===== config.mk =====
export PLATFORM = ihp-sg13g2
export DESIGN_NAME = multiphase_clk_gen_flat
export DESIGN_NICKNAME = d
export VERILOG_FILES = /design/src/rtl/multiphase_clk_gen_if.sv /design/src/rtl/multiphase_clk_gen.sv /design/src/flat_wrapper.sv
export SDC_FILE = /design/constraint.sdc
export NUM_CORES = 1
export LEC_CHECK = 0
export ABC_AREA = 1
export BUFFER_PORTS_ARGS = -buffer_cell sg13g2_buf_2
export CAP_MARGIN = 20
export CORE_MARGIN = 25
export CORE_UTILIZATION = 25
export CTS_BUF_LIST = sg13g2_buf_2
export DETAILED_ROUTE_END_ITERATION = 10
export GPL_ROUTABILITY_DRIVEN = 0
export PLACE_DENSITY = 0.52
export SLEW_MARGIN = 0
export SYNTH_ARGS = -nofsm -noshare
export SYNTH_HDL_FRONTEND = slang
export SYNTH_SLANG_ARGS = --single-unit

===== constraint.sdc =====
create_clock -name clock -period 3.6 [get_ports clock]
set_input_delay 0 -clock clock [delete_from_list [all_inputs] [get_ports clock]]
set_output_delay 0 -clock clock [all_outputs]
set_load 0.03 [all_outputs]

===== src/rtl/multiphase_clk_gen_if.sv =====
// rtl/multiphase_clk_gen_if.sv - control and phase-enable bundle for multiphase_clk_gen
interface multiphase_clk_gen_if #(
    parameter int NUM_PHASES = 4,
    parameter int DIV_W      = 8
);
    localparam int IDX_W = $clog2(NUM_PHASES);

    logic                  enable;
    logic [DIV_W-1:0]      div_ratio;
    logic [NUM_PHASES-1:0] phase_o;
    logic [IDX_W-1:0]      phase_idx;
    logic                  tick;
    logic                  wrap;

    modport master (
        output enable, div_ratio,
        input  phase_o, phase_idx, tick, wrap
    );

    modport slave (
        input  enable, div_ratio,
        output phase_o, phase_idx, tick, wrap
    );
endinterface


===== src/rtl/multiphase_clk_gen.sv =====
// rtl/multiphase_clk_gen.sv - one-hot multiphase clock-enable generator; PHASE_GAP_EN inserts a dead cycle between phases
module multiphase_clk_gen #(
    parameter int NUM_PHASES = 4,
    parameter int DIV_W      = 8
) (
    input  logic           clock,
    input  logic           reset,
    multiphase_clk_gen_if.slave bus
);
    localparam int IDX_W = $clog2(NUM_PHASES);
    localparam logic [IDX_W-1:0] LAST_IDX = IDX_W'(NUM_PHASES - 1);

    typedef enum logic [1:0] {IDLE, RUN, GAP, PAUSE} state_t;

    state_t           fsm, fsm_d;
    logic [IDX_W-1:0] idx, idx_d;
    logic [DIV_W-1:0] cnt, cnt_d;
    logic [DIV_W-1:0] ratio_q, ratio_d;
    logic [DIV_W-1:0] ratio_in;
    logic [IDX_W-1:0] idx_next;
    logic             tick;
    logic             wrap;

    assign ratio_in = (bus.div_ratio == '0) ? DIV_W'(1) : bus.div_ratio;
    assign idx_next = (idx == LAST_IDX) ? '0 : idx + IDX_W'(1);
    assign tick     = (fsm == RUN) && (cnt == ratio_q - DIV_W'(1));
    assign wrap     = tick && (idx == LAST_IDX);

    assign bus.phase_o   = (fsm == RUN) ? (NUM_PHASES'(1) << idx) : '0;
    assign bus.phase_idx = idx;
    assign bus.tick      = tick;
    assign bus.wrap      = wrap;

    always_ff @(posedge clock) begin
        if (reset) begin
            fsm     <= IDLE;
            idx     <= '0;
            cnt     <= '0;
            ratio_q <= DIV_W'(1);
        end else begin
            fsm     <= fsm_d;
            idx     <= idx_d;
            cnt     <= cnt_d;
            ratio_q <= ratio_d;
        end
    end

    always_comb begin
        fsm_d   = fsm;
        idx_d   = idx;
        cnt_d   = cnt;
        ratio_d = ratio_q;
        case (fsm)
            IDLE: begin
                if (bus.enable) begin
                    fsm_d   = RUN;
                    idx_d   = '0;
                    cnt_d   = '0;
                    ratio_d = ratio_in;
                end
            end
            RUN: begin
                if (!bus.enable) begin
                    fsm_d = PAUSE;
                end else if (tick) begin
                    cnt_d = '0;
                    idx_d = idx_next;
                    // Ratio only changes at a period boundary so slots within a period match.
                    if (wrap) begin
                        ratio_d = ratio_in;
                    end
`ifdef PHASE_GAP_EN
                    fsm_d = GAP;
`endif
                end else begin
                    cnt_d = cnt + DIV_W'(1);
                end
            end
            GAP: begin
                fsm_d = bus.enable ? RUN : PAUSE;
            end
            PAUSE: begin
                if (bus.enable) begin
                    fsm_d = RUN;
                end
            end
            default: begin
                fsm_d = IDLE;
            end
        endcase
    end
endmodule

===== src/flat_wrapper.sv =====
// flat-port wrapper written by rule: the top's interface ports become plain ports
module multiphase_clk_gen_flat 
#(
    parameter int NUM_PHASES = 4,
    parameter int DIV_W      = 8
)
  (clock, reset, bus_enable, bus_div_ratio, bus_phase_o, bus_phase_idx, bus_tick, bus_wrap);
  multiphase_clk_gen_if #(.NUM_PHASES(NUM_PHASES), .DIV_W(DIV_W)) bus_i ();
  input  logic clock;
  input  logic reset;
  input wire logic [$bits(bus_i.enable)-1:0] bus_enable;
  input wire logic [$bits(bus_i.div_ratio)-1:0] bus_div_ratio;
  output wire logic [$bits(bus_i.phase_o)-1:0] bus_phase_o;
  output wire logic [$bits(bus_i.phase_idx)-1:0] bus_phase_idx;
  output wire logic [$bits(bus_i.tick)-1:0] bus_tick;
  output wire logic [$bits(bus_i.wrap)-1:0] bus_wrap;
  assign bus_i.enable = bus_enable;
  assign bus_i.div_ratio = bus_div_ratio;
  assign bus_phase_o = bus_i.phase_o;
  assign bus_phase_idx = bus_i.phase_idx;
  assign bus_tick = bus_i.tick;
  assign bus_wrap = bus_i.wrap;
  multiphase_clk_gen #(.NUM_PHASES(NUM_PHASES), .DIV_W(DIV_W)) u_core (.clock(clock), .reset(reset), .bus(bus_i));
endmodule

==> summary.txt, run 1 <==
Routed Antenna Nets - 0
Slew HR - 86.3%
Tapcell Cnt - 0
Static Leak - 397 nW
Minimum clock period - 1.50 ns
Setup WS post-layout - 2.10 ns
IO buf count - 18
Register area - 980 um^2
Finished Cell Area - 0.00272 mm^2
Max cap viols - 0
Sequential element share of the synthesized area - 42.3%
Hold Path Class - in -> reg
Most common cell after layout, fill and taps aside - nand2_1
Vias in the first global route - 1115
Comb pwr share - 15.6%
Initial cell density of the core - 25.6%
Internal Power - 370 uW
Placed wire-length estimate - 3280 um
Clock share of power - 16.1%
Drt pass-1 iters - 4
Worst Path Arrival - 1.59 ns
Diode count - 0
RSZ-0062 raised after global routing - false
Routed Wire Length - 3920 um
Slew at the pin closest to its max-slew limit - 0.344 ns
Number of placement rows - 25
Sinks on Clock Net - 20
Total GRT Usage - 2.68%
Vias per cell - 4.74
Fraction of layout cells with a size suffix above 1 - 14.4%
Final Setup Violations - 0
Crit Path Category - reg -> reg
Maximum VDD drop - 1270 uV
Dpl ws - 2.09 ns
Fillers - 647
Clk slew on worst S/H paths - 0.06 ns
Largest net degree at the start of global routing - 9
Fin Hold WS - 0.0642 ns
Synthesized area per cell - 12.7 um^2
Clock Path Buffers - 2
GR Util Metal4 - 0%
NetSw - 94.5 uW
Critical path fanouts, max - 8
Power Dens Cells - 171 mW/mm^2
Vias post-DR - 1086
Period utilization - 41.8%
Final Hold Vio Count - 0
Number of synthesis warnings - 1
Netlist cell types - 22
Startpoint types - flip-flop
Die W - 146 um
Max-slew violation count - 0
Grt total ovfl - 0
Synth Cell Area - 0.00232 mm^2
Cells after Synth - 182
Cts bufs inserted - 5
Most frequent cells in the layout - 40 x nand2_1, 30 x inv_1, 23 x buf_2
Area Growth Syn to Fin - 17.6%
Sequential Power Share - 68.3%
Die area - 0.0214 mm^2
Initial DRC count - 23
Fmax - 665 MHz
Worst Path Required - 3.68 ns
Final core utilization - 30.2%
Global routing usage on Metal3 - 4.03%
Io pins - 19
Root buf cell - buf_2
Die Y-Extent - 146 um
Multi-input gate area - 0.00116 mm^2
DP Area - 0.00263 mm^2
Initial antenna violation count - 0
CTS tree - done
Worst Clk Skew - 0.00800 ns
# DRC - 0
Max-fanout violation count - 0
Gr busiest metal - Metal2
First-pass GRT wire length - 6480 um
Core box area - 0.00903 mm^2
GR Layer Usage Metal2 - 7.03%
CP endpoint kind - flip-flop
Number of synthesized register bits - 20
Worst-Skew Late Latency - 0.20 ns
TNS Setup - 0 ns
Final #Nets - 242
Status - finished, final reports clean
Htree depth - 2
Switching portion of total power - 20.3%
Routed length per instance - 17.1 um
[synth_stat cells]
library cell / instances / area share (%)
nand2_2: 5 / 2.4
tiehi: 1 / 0.31
buf_2: 1 / 0.39
xor2_1: 2 / 1.3
dfrbpq_1: 20 / 42
o21ai_1: 4 / 1.6
nor3_1: 8 / 3.1
nand2_1: 40 / 13
nor2b_2: 2 / 1.1
a21oi_1: 5 / 2.0
nor2_2: 1 / 0.47
nand3_1: 16 / 6.3
nand2b_1: 2 / 0.78
nand3b_1: 1 / 0.55
nor2_1: 21 / 6.6
and2_1: 2 / 0.78
xnor2_1: 7 / 4.4
nand2b_2: 2 / 1.3
inv_1: 30 / 7.1
nand4_1: 2 / 0.94
nor2b_1: 9 / 3.5
nor4_1: 1 / 0.47
[per-stage QoR]
step	power (mW)	std cells
after CTS	0.471	229
final	0.465	229
after floorplan	0.375	201
after detailed placement	0.395	221
after global placement	0.395	221
after global routing	0.490	229
[cell type report]
| class | count | share of cell area [%] |
|---|---|---|
| Multi-Input combinational cell | 130 | 42.4 |
| Sequential cell | 20 | 36.0 |
| Timing Repair Buffer | 24 | 8.59 |
| Inverter | 30 | 6.00 |
| Tie cell | 20 | 5.33 |
| Clock buffer | 5 | 1.67 |
[power groups by stage]
| stage | Combinational, mW | Clock, mW | Sequential, mW |
|---|---|---|---|
| floorplan | 0.0525 | 0 | 0.323 |
| global placement | 0.0720 | 0 | 0.323 |
| detailed placement | 0.0716 | 0 | 0.323 |
| CTS | 0.0736 | 0.0801 | 0.318 |
| global route | 0.0828 | 0.0892 | 0.318 |
| finish | 0.0725 | 0.0752 | 0.318 |
[per-layer routing]
| metal | vias up | share of wire, % | routed length, um |
|---|---|---|---|
| Metal4 | 0 | 0.26 | 10 |
| Metal5 | - | 0 | 0 |
| Metal1 | 651 | - | - |
| Metal3 | 8 | 38 | 1500 |
| Metal2 | 427 | 62 | 2410 |
[state kept, by name, summed over array words and instances, names as in the netlist]
name / count
u_core.bus.phase_idx: 2
u_core.cnt: 8
u_core.fsm: 2
u_core.ratio_q: 8
[worst paths after layout]
kind	start	end	slack, ns	depth (start not counted)
setup reg to reg	u_core.ratio_q[1]	u_core.ratio_q[5]	2.10	13
setup / recovery	u_core.ratio_q[1]	u_core.ratio_q[5]	2.10	13
hold / removal	bus_div_ratio[3]	u_core.ratio_q[3]	0.06	5
hold reg to reg	u_core.cnt[4]	u_core.cnt[4]	0.33	2
[kinds of logic (layout without fill, tap and decap cells)]
family	Yosys count	after routing	share of synthesized area, %
AND/OR/NAND/NOR	112	112	40.8
XOR/XNOR	9	9	5.64
AO/OA/AOI/OAI	9	9	3.53
flip-flops	20	20	42.3
buffers and inverters	31	59	7.45
other	1	20	0.313
[worst max-delay path, cell delays in order (launching register included)]
cell and delay, ns:
dfrbpq_1 0.23, nor2_2 0.11, nand3_1 0.15, nor2b_2 0.09
nand3_1 0.12, nand3_1 0.08, nand2_1 0.08, nor2b_2 0.06
nand3_1 0.09, nand2_2 0.06, buf_1 0.14, nand3_1 0.09
nand2_1 0.06, nor2b_1 0.04
[what timing repair did]
action                                 CTS  global route
gates resized for setup                  0             0
endpoints found under the hold margin    5             0
setup buffers                            0             0
hold buffers                             3             0
Note: power is estimated with default switching activity, not from simulation.
==> run 2, diff against run 1 <==
--- a/config.mk
+++ b/config.mk
@@ -5,7 +5,7 @@
 export SDC_FILE = /design/constraint.sdc
 export NUM_CORES = 1
 export LEC_CHECK = 0
-export ABC_AREA = 1
+export ABC_AREA = 0
 export BUFFER_PORTS_ARGS = -buffer_cell sg13g2_buf_2
 export CAP_MARGIN = 20
 export CORE_MARGIN = 25
==> constraint.sdc (replaced) <==
create_clock -name clock -period 1.47 [get_ports clock]
set_input_delay 0 -clock clock [delete_from_list [all_inputs] [get_ports clock]]
set_output_delay 0 -clock clock [all_outputs]
set_load 0.03 [all_outputs]
==> run 2 against run 1 <==
Synthesized area decreased by 3.2%; global-route usage increased by 0.36 points; die area decreased by 2.1%; synthesized cell count decreased by 23%; clock power increased to 2.5 times the previous value; fmax increased by 2.7%; setup slack got worse by 2.1 ns; largest power group unchanged.
==> summary.txt, run 2 <==
Critical Path End - u_core.cnt[3]
Ys flop type - dfrbpq_1
Final Power - 1.13 mW
Top Registers - u_core.cnt: 8 flops, u_core.ratio_q: 8 flops
Synthesized area per cell - 15.9 um^2
Gr busiest metal - Metal2
Final #Nets - 222
Minimum clock period - 1.46 ns
Drt pass-1 iters - 4
Sinks on Clock Net - 20
GR Util Metal4 - 0%
Period utilization - 99.6%
Die Y-Extent - 145 um
Htree depth - 2
Most frequent cells in the layout - 23 x buf_2, 20 x tiehi, 19 x buf_1, 19 x dfrbpq_1, 14 x nand3_1
Hold Path Class - in -> reg
Worst Setup SP - u_core.ratio_q[1]
Vias post-DR - 1120
R2R cell count - 8
CTS tree - done
Netlist cell types - 31
Vias in the first global route - 1179
Total GRT Usage - 3.03%
Crit Path Category - reg -> reg
Cell taking the most area after synthesis - dfrbpq_1
Initial cell density of the core - 26.3%
Most common cell after layout, fill and taps aside - buf_2
IO buf count - 18
Diode count - 0
Number of synthesized register bits - 20
Cells after Synth - 141
Switching portion of total power - 19.9%
Max cap viols - 0
Clk slew on worst S/H paths - 0.06 ns
CP endpoint kind - flip-flop
Largest net degree at the start of global routing - 9
Placed wire-length estimate - 3450 um
Post-synth top area share - 43.7%
Area Growth Syn to Fin - 31.3%
Post-synth top cells - 20 x dfrbpq_1, 14 x nand3_1, 14 x nor3_1
Comb pwr share - 15.9%
Die W - 145 um
Grt total ovfl - 0
Number of synthesis warnings - 1
Final core utilization - 34.5%
Routed length per instance - 21.7 um
First-pass GRT wire length - 7250 um
Power Dens Cells - 384 mW/mm^2
Worst-Skew Late Latency - 0.20 ns
# DRC - 0
Worst Path Required - 1.54 ns
Fraction of layout cells with a size suffix above 1 - 20.6%
Number of placement rows - 24
Status - finished, final reports clean
Reg2Reg Capture Point - u_core.cnt[3]
Internal Power - 905 uW
Max-fanout violation count - 0
Worst Path Arrival - 1.53 ns
Static Leak - 361 nW
Root buf cell - buf_2
Die area - 0.0209 mm^2
Ranking of synthesized cells by area - dfrbpq_1 44%, nand3_1 5.7%, nor3_1 5.7%
Critical path fanouts, max - 6
Synth Cell Area - 0.00224 mm^2
Initial antenna violation count - 0
Routed Wire Length - 4530 um
Global routing usage on Metal3 - 4.10%
Clock Path Buffers - 2
Slew HR - 91.6%
Cts bufs inserted - 5
Fmax - 683 MHz
Final Setup Violations - 0
Most frequent cell after synthesis - dfrbpq_1
Core box area - 0.00853 mm^2
Setup slack, reg-to-reg - 0.007 ns
Sequential element share of the synthesized area - 43.7%
Startpoint types - flip-flop
Vias per cell - 5.36
Worst Clk Skew - 0.00625 ns
Max-slew violation count - 0
Sequential Power Share - 67.4%
Fillers - 570
R2r startpoint - u_core.ratio_q[1]
NetSw - 225 uW
Maximum VDD drop - 1740 uV
RSZ-0062 raised after global routing - true
Tapcell Cnt - 0
Initial DRC count - 39
Routed Antenna Nets - 0
Slew at the pin closest to its max-slew limit - 0.210 ns
Clock share of power - 16.6%
GR Layer Usage Metal2 - 8.56%
Final Hold Vio Count - 0
Io pins - 19
==> run 2: layout make-up <==
| cell class | count | area, um^2 | share of cell area (%) |
|---|---|---|---|
| Multi-Input combinational cell | 111 | 1230 | 41.8 |
| Timing Repair Buffer | 49 | 519 | 17.6 |
| Inverter | 4 | 21.8 | 0.740 |
| Tie cell | 20 | 145 | 4.93 |
| Clock buffer | 5 | 45.4 | 1.54 |
| Sequential cell | 20 | 982 | 33.4 |
==> run 2: critical path, stage by stage, from the launching register on <==
cell and delay (ns):
dfrbpq_2 0.19, or4_1 0.22, buf_1 0.08, xor2_1 0.09, a221oi_1 0.22, or4_1 0.17
buf_2 0.11, a21oi_2 0.12, nor3_1 0.12
==> run 2: repair_timing <==
item,in CTS,in global routing
gates resized for setup,4,11
gates cloned,0,0
endpoints found under the hold margin,14,0
hold buffers,9,0
setup buffers,7,5
pin swaps,6,15
setup endpoints to repair,3,20
==> run 2: logic make-up after synthesis <==
| group | after synthesis | share of synthesized area, % |
|---|---|---|
| multiplexers | 6 | 4.94 |
| flip-flops | 20 | 43.7 |
| other | 1 | 0.324 |
| AO/OA/AOI/OAI | 24 | 10.4 |
| AND/OR/NAND/NOR | 69 | 29.2 |
| buffers and inverters | 9 | 3.64 |
| XOR/XNOR | 12 | 7.77 |
==> run 2: how the worst min path moves through the flow <==
stage / endpoint / start / cells past startpoint / slack (ns)
floorplan: u_core.fsm[1] / bus_enable / 1 / 0.06
global placement: u_core.fsm[1] / bus_enable / 2 / 0.16
detailed placement: u_core.fsm[1] / bus_enable / 2 / 0.16
CTS: u_core.ratio_q[0] / bus_div_ratio[0] / 4 / 0.08
global route: u_core.ratio_q[0] / bus_div_ratio[0] / 4 / 0.06
finish: u_core.ratio_q[0] / bus_div_ratio[0] / 4 / 0.09
==> run 2: per-layer routing <==
layer,wire length [um],vias to the layer above,share of wire (%)
Metal1,-,633,-
Metal2,2820,481,62
Metal3,1680,6,37
Metal5,0,-,0
Metal4,34,0,0.75
==> run 2: through the flow <==
stage | setup TNS (ns) | setup WS (ns) | area, um^2 | instances | hold slack, ns
after floorplan | 0 | 0.00298 | 2380 | 160 | 0.0587
final | 0 | 0.00661 | 2940 | 209 | 0.0870
after detailed placement | 0 | 0.0100 | 2600 | 188 | 0.160
after global placement | 0 | 0.0349 | 2600 | 188 | 0.160
after CTS | -0.0129 | -0.00716 | 2860 | 208 | 0.0782
after global routing | -0.898 | -0.0954 | 2940 | 209 | 0.0602
==> run 2: power groups by stage <==
stage                     combinational [mW]  sequential [mW]  clock [mW]
after floorplan                        0.103            0.775           0
after global placement                 0.141            0.774           0
after detailed placement               0.142            0.774           0
after CTS                              0.169            0.761       0.197
after global routing                   0.197            0.762       0.221
final                                  0.180            0.762       0.188
==> run 3, diff against run 2 <==
==> constraint.sdc (replaced) <==
create_clock -name clock -period 1.47 [get_ports clock]
set_input_delay 0 -clock clock [delete_from_list [all_inputs] [get_ports clock]]
set_output_delay 0 -clock clock [all_outputs]
set_load 0.05 [all_outputs]
==> run 3 against run 2 <==
The run now ends with setup timing unresolved; largest power group unchanged; die area is the same; critical path type unchanged; fmax shrank 1.2%; clock skew shrank 0.00069 ns; critical endpoint is now u_core.cnt[6]; highest routed layer unchanged; register-to-register slack lost 0.02 ns.
==> summary.txt, run 3 (synthesis gave the netlist of run 2 again) <==
Slew HR - 91.5%
Fin Hold WS - 0.0840 ns
Final #Nets - 221
Placed wire-length estimate - 3450 um
Slew at the pin closest to its max-slew limit - 0.213 ns
Max-slew violation count - 0
Max-fanout violation count - 0
Clk slew on worst S/H paths - 0.06 ns
Static Leak - 358 nW
Die area - 0.0209 mm^2
Routed Antenna Nets - 0
Cts bufs inserted - 5
Grt total ovfl - 0
GR Util Metal4 - 0%
TNS Setup - -0.0244 ns
Vias per cell - 5.45
Power Dens Cells - 384 mW/mm^2
Minimum clock period - 1.48 ns
Initial antenna violation count - 0
Global routing usage on Metal3 - 4.10%
Max incr delay on CP - 0.24 ns
Routed Wire Length - 4590 um
Crit-path most repeated cell - or4_1
Most frequent cells in the layout - 22 x buf_2, 20 x tiehi, 18 x buf_1, 18 x dfrbpq_1, 14 x nand3_1
Max cap viols - 0
Core box area - 0.00853 mm^2
Die Y-Extent - 145 um
Worst Clk Skew - 0.00556 ns
Setup WS post-layout - -0.0117 ns
Initial cell density of the core - 26.3%
Total GRT Usage - 3.03%
Most common cell after layout, fill and taps aside - buf_2
Metal4 wire len - 42 um
Routed length per instance - 22.1 um
Io pins - 19
Top Registers - u_core.cnt: 8 flops, u_core.ratio_q: 8 flops
Worst-Skew Late Latency - 0.21 ns
Fraction of layout cells with a size suffix above 1 - 23.1%
Area Growth Syn to Fin - 33.0%
Diode count - 0
Final Setup Violations - 3
Tapcell Cnt - 0
First-pass GRT wire length - 7260 um
Slowest cell on crit path - or4_1
Worst Path Buf+Inv - 2
RSZ-0062 raised after global routing - true
Largest net degree at the start of global routing - 9
Initial DRC count - 48
CP top delay family - simple AND/OR/NAND/NOR gates
Htree depth - 2
Root buf cell - buf_2
Gr busiest metal - Metal2
Fin cells - 208
Critical path depth - 8
Maximum VDD drop - 1610 uV
CP endpoint kind - flip-flop
Clock Path Buffers - 2
Die W - 145 um
Critical path fanouts, max - 6
Metal3 routed WL - 1670 um
IO buf count - 18
Drt pass-1 iters - 4
Startpoint types - flip-flop
R2R cell count - 8
Final Hold Vio Count - 0
Vias in the first global route - 1179
Worst path cell trace - or4_1 > buf_1 > xor2_1 > a221oi_1 > or4_1 > buf_8 > a21oi_2 > nor3_2
Failing checks - setup timing
Number of placement rows - 24
Sinks on Clock Net - 20
Crit Path Category - reg -> reg
Status - finished with violations
Final Power - 1.15 mW
Cell count after placement - 188
Hold Path Class - in -> reg
# DRC - 0
Period utilization - 101%
Vias post-DR - 1133
Routed Metal2 length - 2870 um
GR Layer Usage Metal2 - 8.54%
Worst Path Required - 1.55 ns
Dpl ws - 0.0100 ns
Hold depth - 4
CTS tree - done
Fmax - 675 MHz
Worst Path Arrival - 1.56 ns
-- run 3: cell count changes in the layout (fill, tap and decap cells not counted), sizes merged --
| cell | previous run | this run |
|---|---|---|
| buf | 45 | 44 |
-- run 3: stage by stage --
stage | util (%) | cell area [um^2]
after CTS | 33.5 | 2860
after global placement | 30.5 | 2600
after global routing | 34.9 | 2980
final | 34.9 | 2980
after detailed placement | 30.5 | 2600
after floorplan | - | 2380
-- run 3: final timing paths --
path         slack, ns           endpoint               from
max              -0.01      u_core.cnt[6]  u_core.ratio_q[1]
min               0.08  u_core.ratio_q[0]   bus_div_ratio[0]
max reg2reg      -0.01      u_core.cnt[6]  u_core.ratio_q[1]
min reg2reg       0.33  u_core.ratio_q[7]  u_core.ratio_q[7]
-- run 3: layer usage --
layer / up-vias / part of all wire, %
Metal5: - / 0
Metal4: 0 / 0.92
Metal3: 10 / 36
Metal2: 491 / 63
Metal1: 632 / -
-- run 3: worst register-to-register path, stage by stage (launching register included) --
cell and delay, ns:
dfrbpq_2 0.19, or4_1 0.24, buf_1 0.09, xor2_1 0.09, a221oi_1 0.23, or4_1 0.18, buf_8 0.09, a21oi_2 0.13
nor3_2 0.10
-- run 3: final cells by class --
class                      instances  area [um^2]
sequential                        20          983
multi-input combinational        111         1260
timing repair buffer              48          526
inverter                           4         21.8
clock buffer                       5         45.4
fill                             569         5550
tie                               20          145
-- run 3: report_power, final --
group	internal, mW	switching (mW)
clock	0.0678	0.122
sequential	0.751	0.0105
combinational	0.0926	0.101
total	0.912	0.234
-- run 3: repair_timing --
| item | 4_1_cts | 5_1_grt |
|---|---|---|
| setup endpoints to repair | 3 | 20 |
| pin swaps | 2 | 23 |
| hold buffers | 9 | 0 |
| setup buffers | 4 | 9 |
| gates resized for setup | 7 | 14 |
| hold endpoints to repair | 14 | 0 |
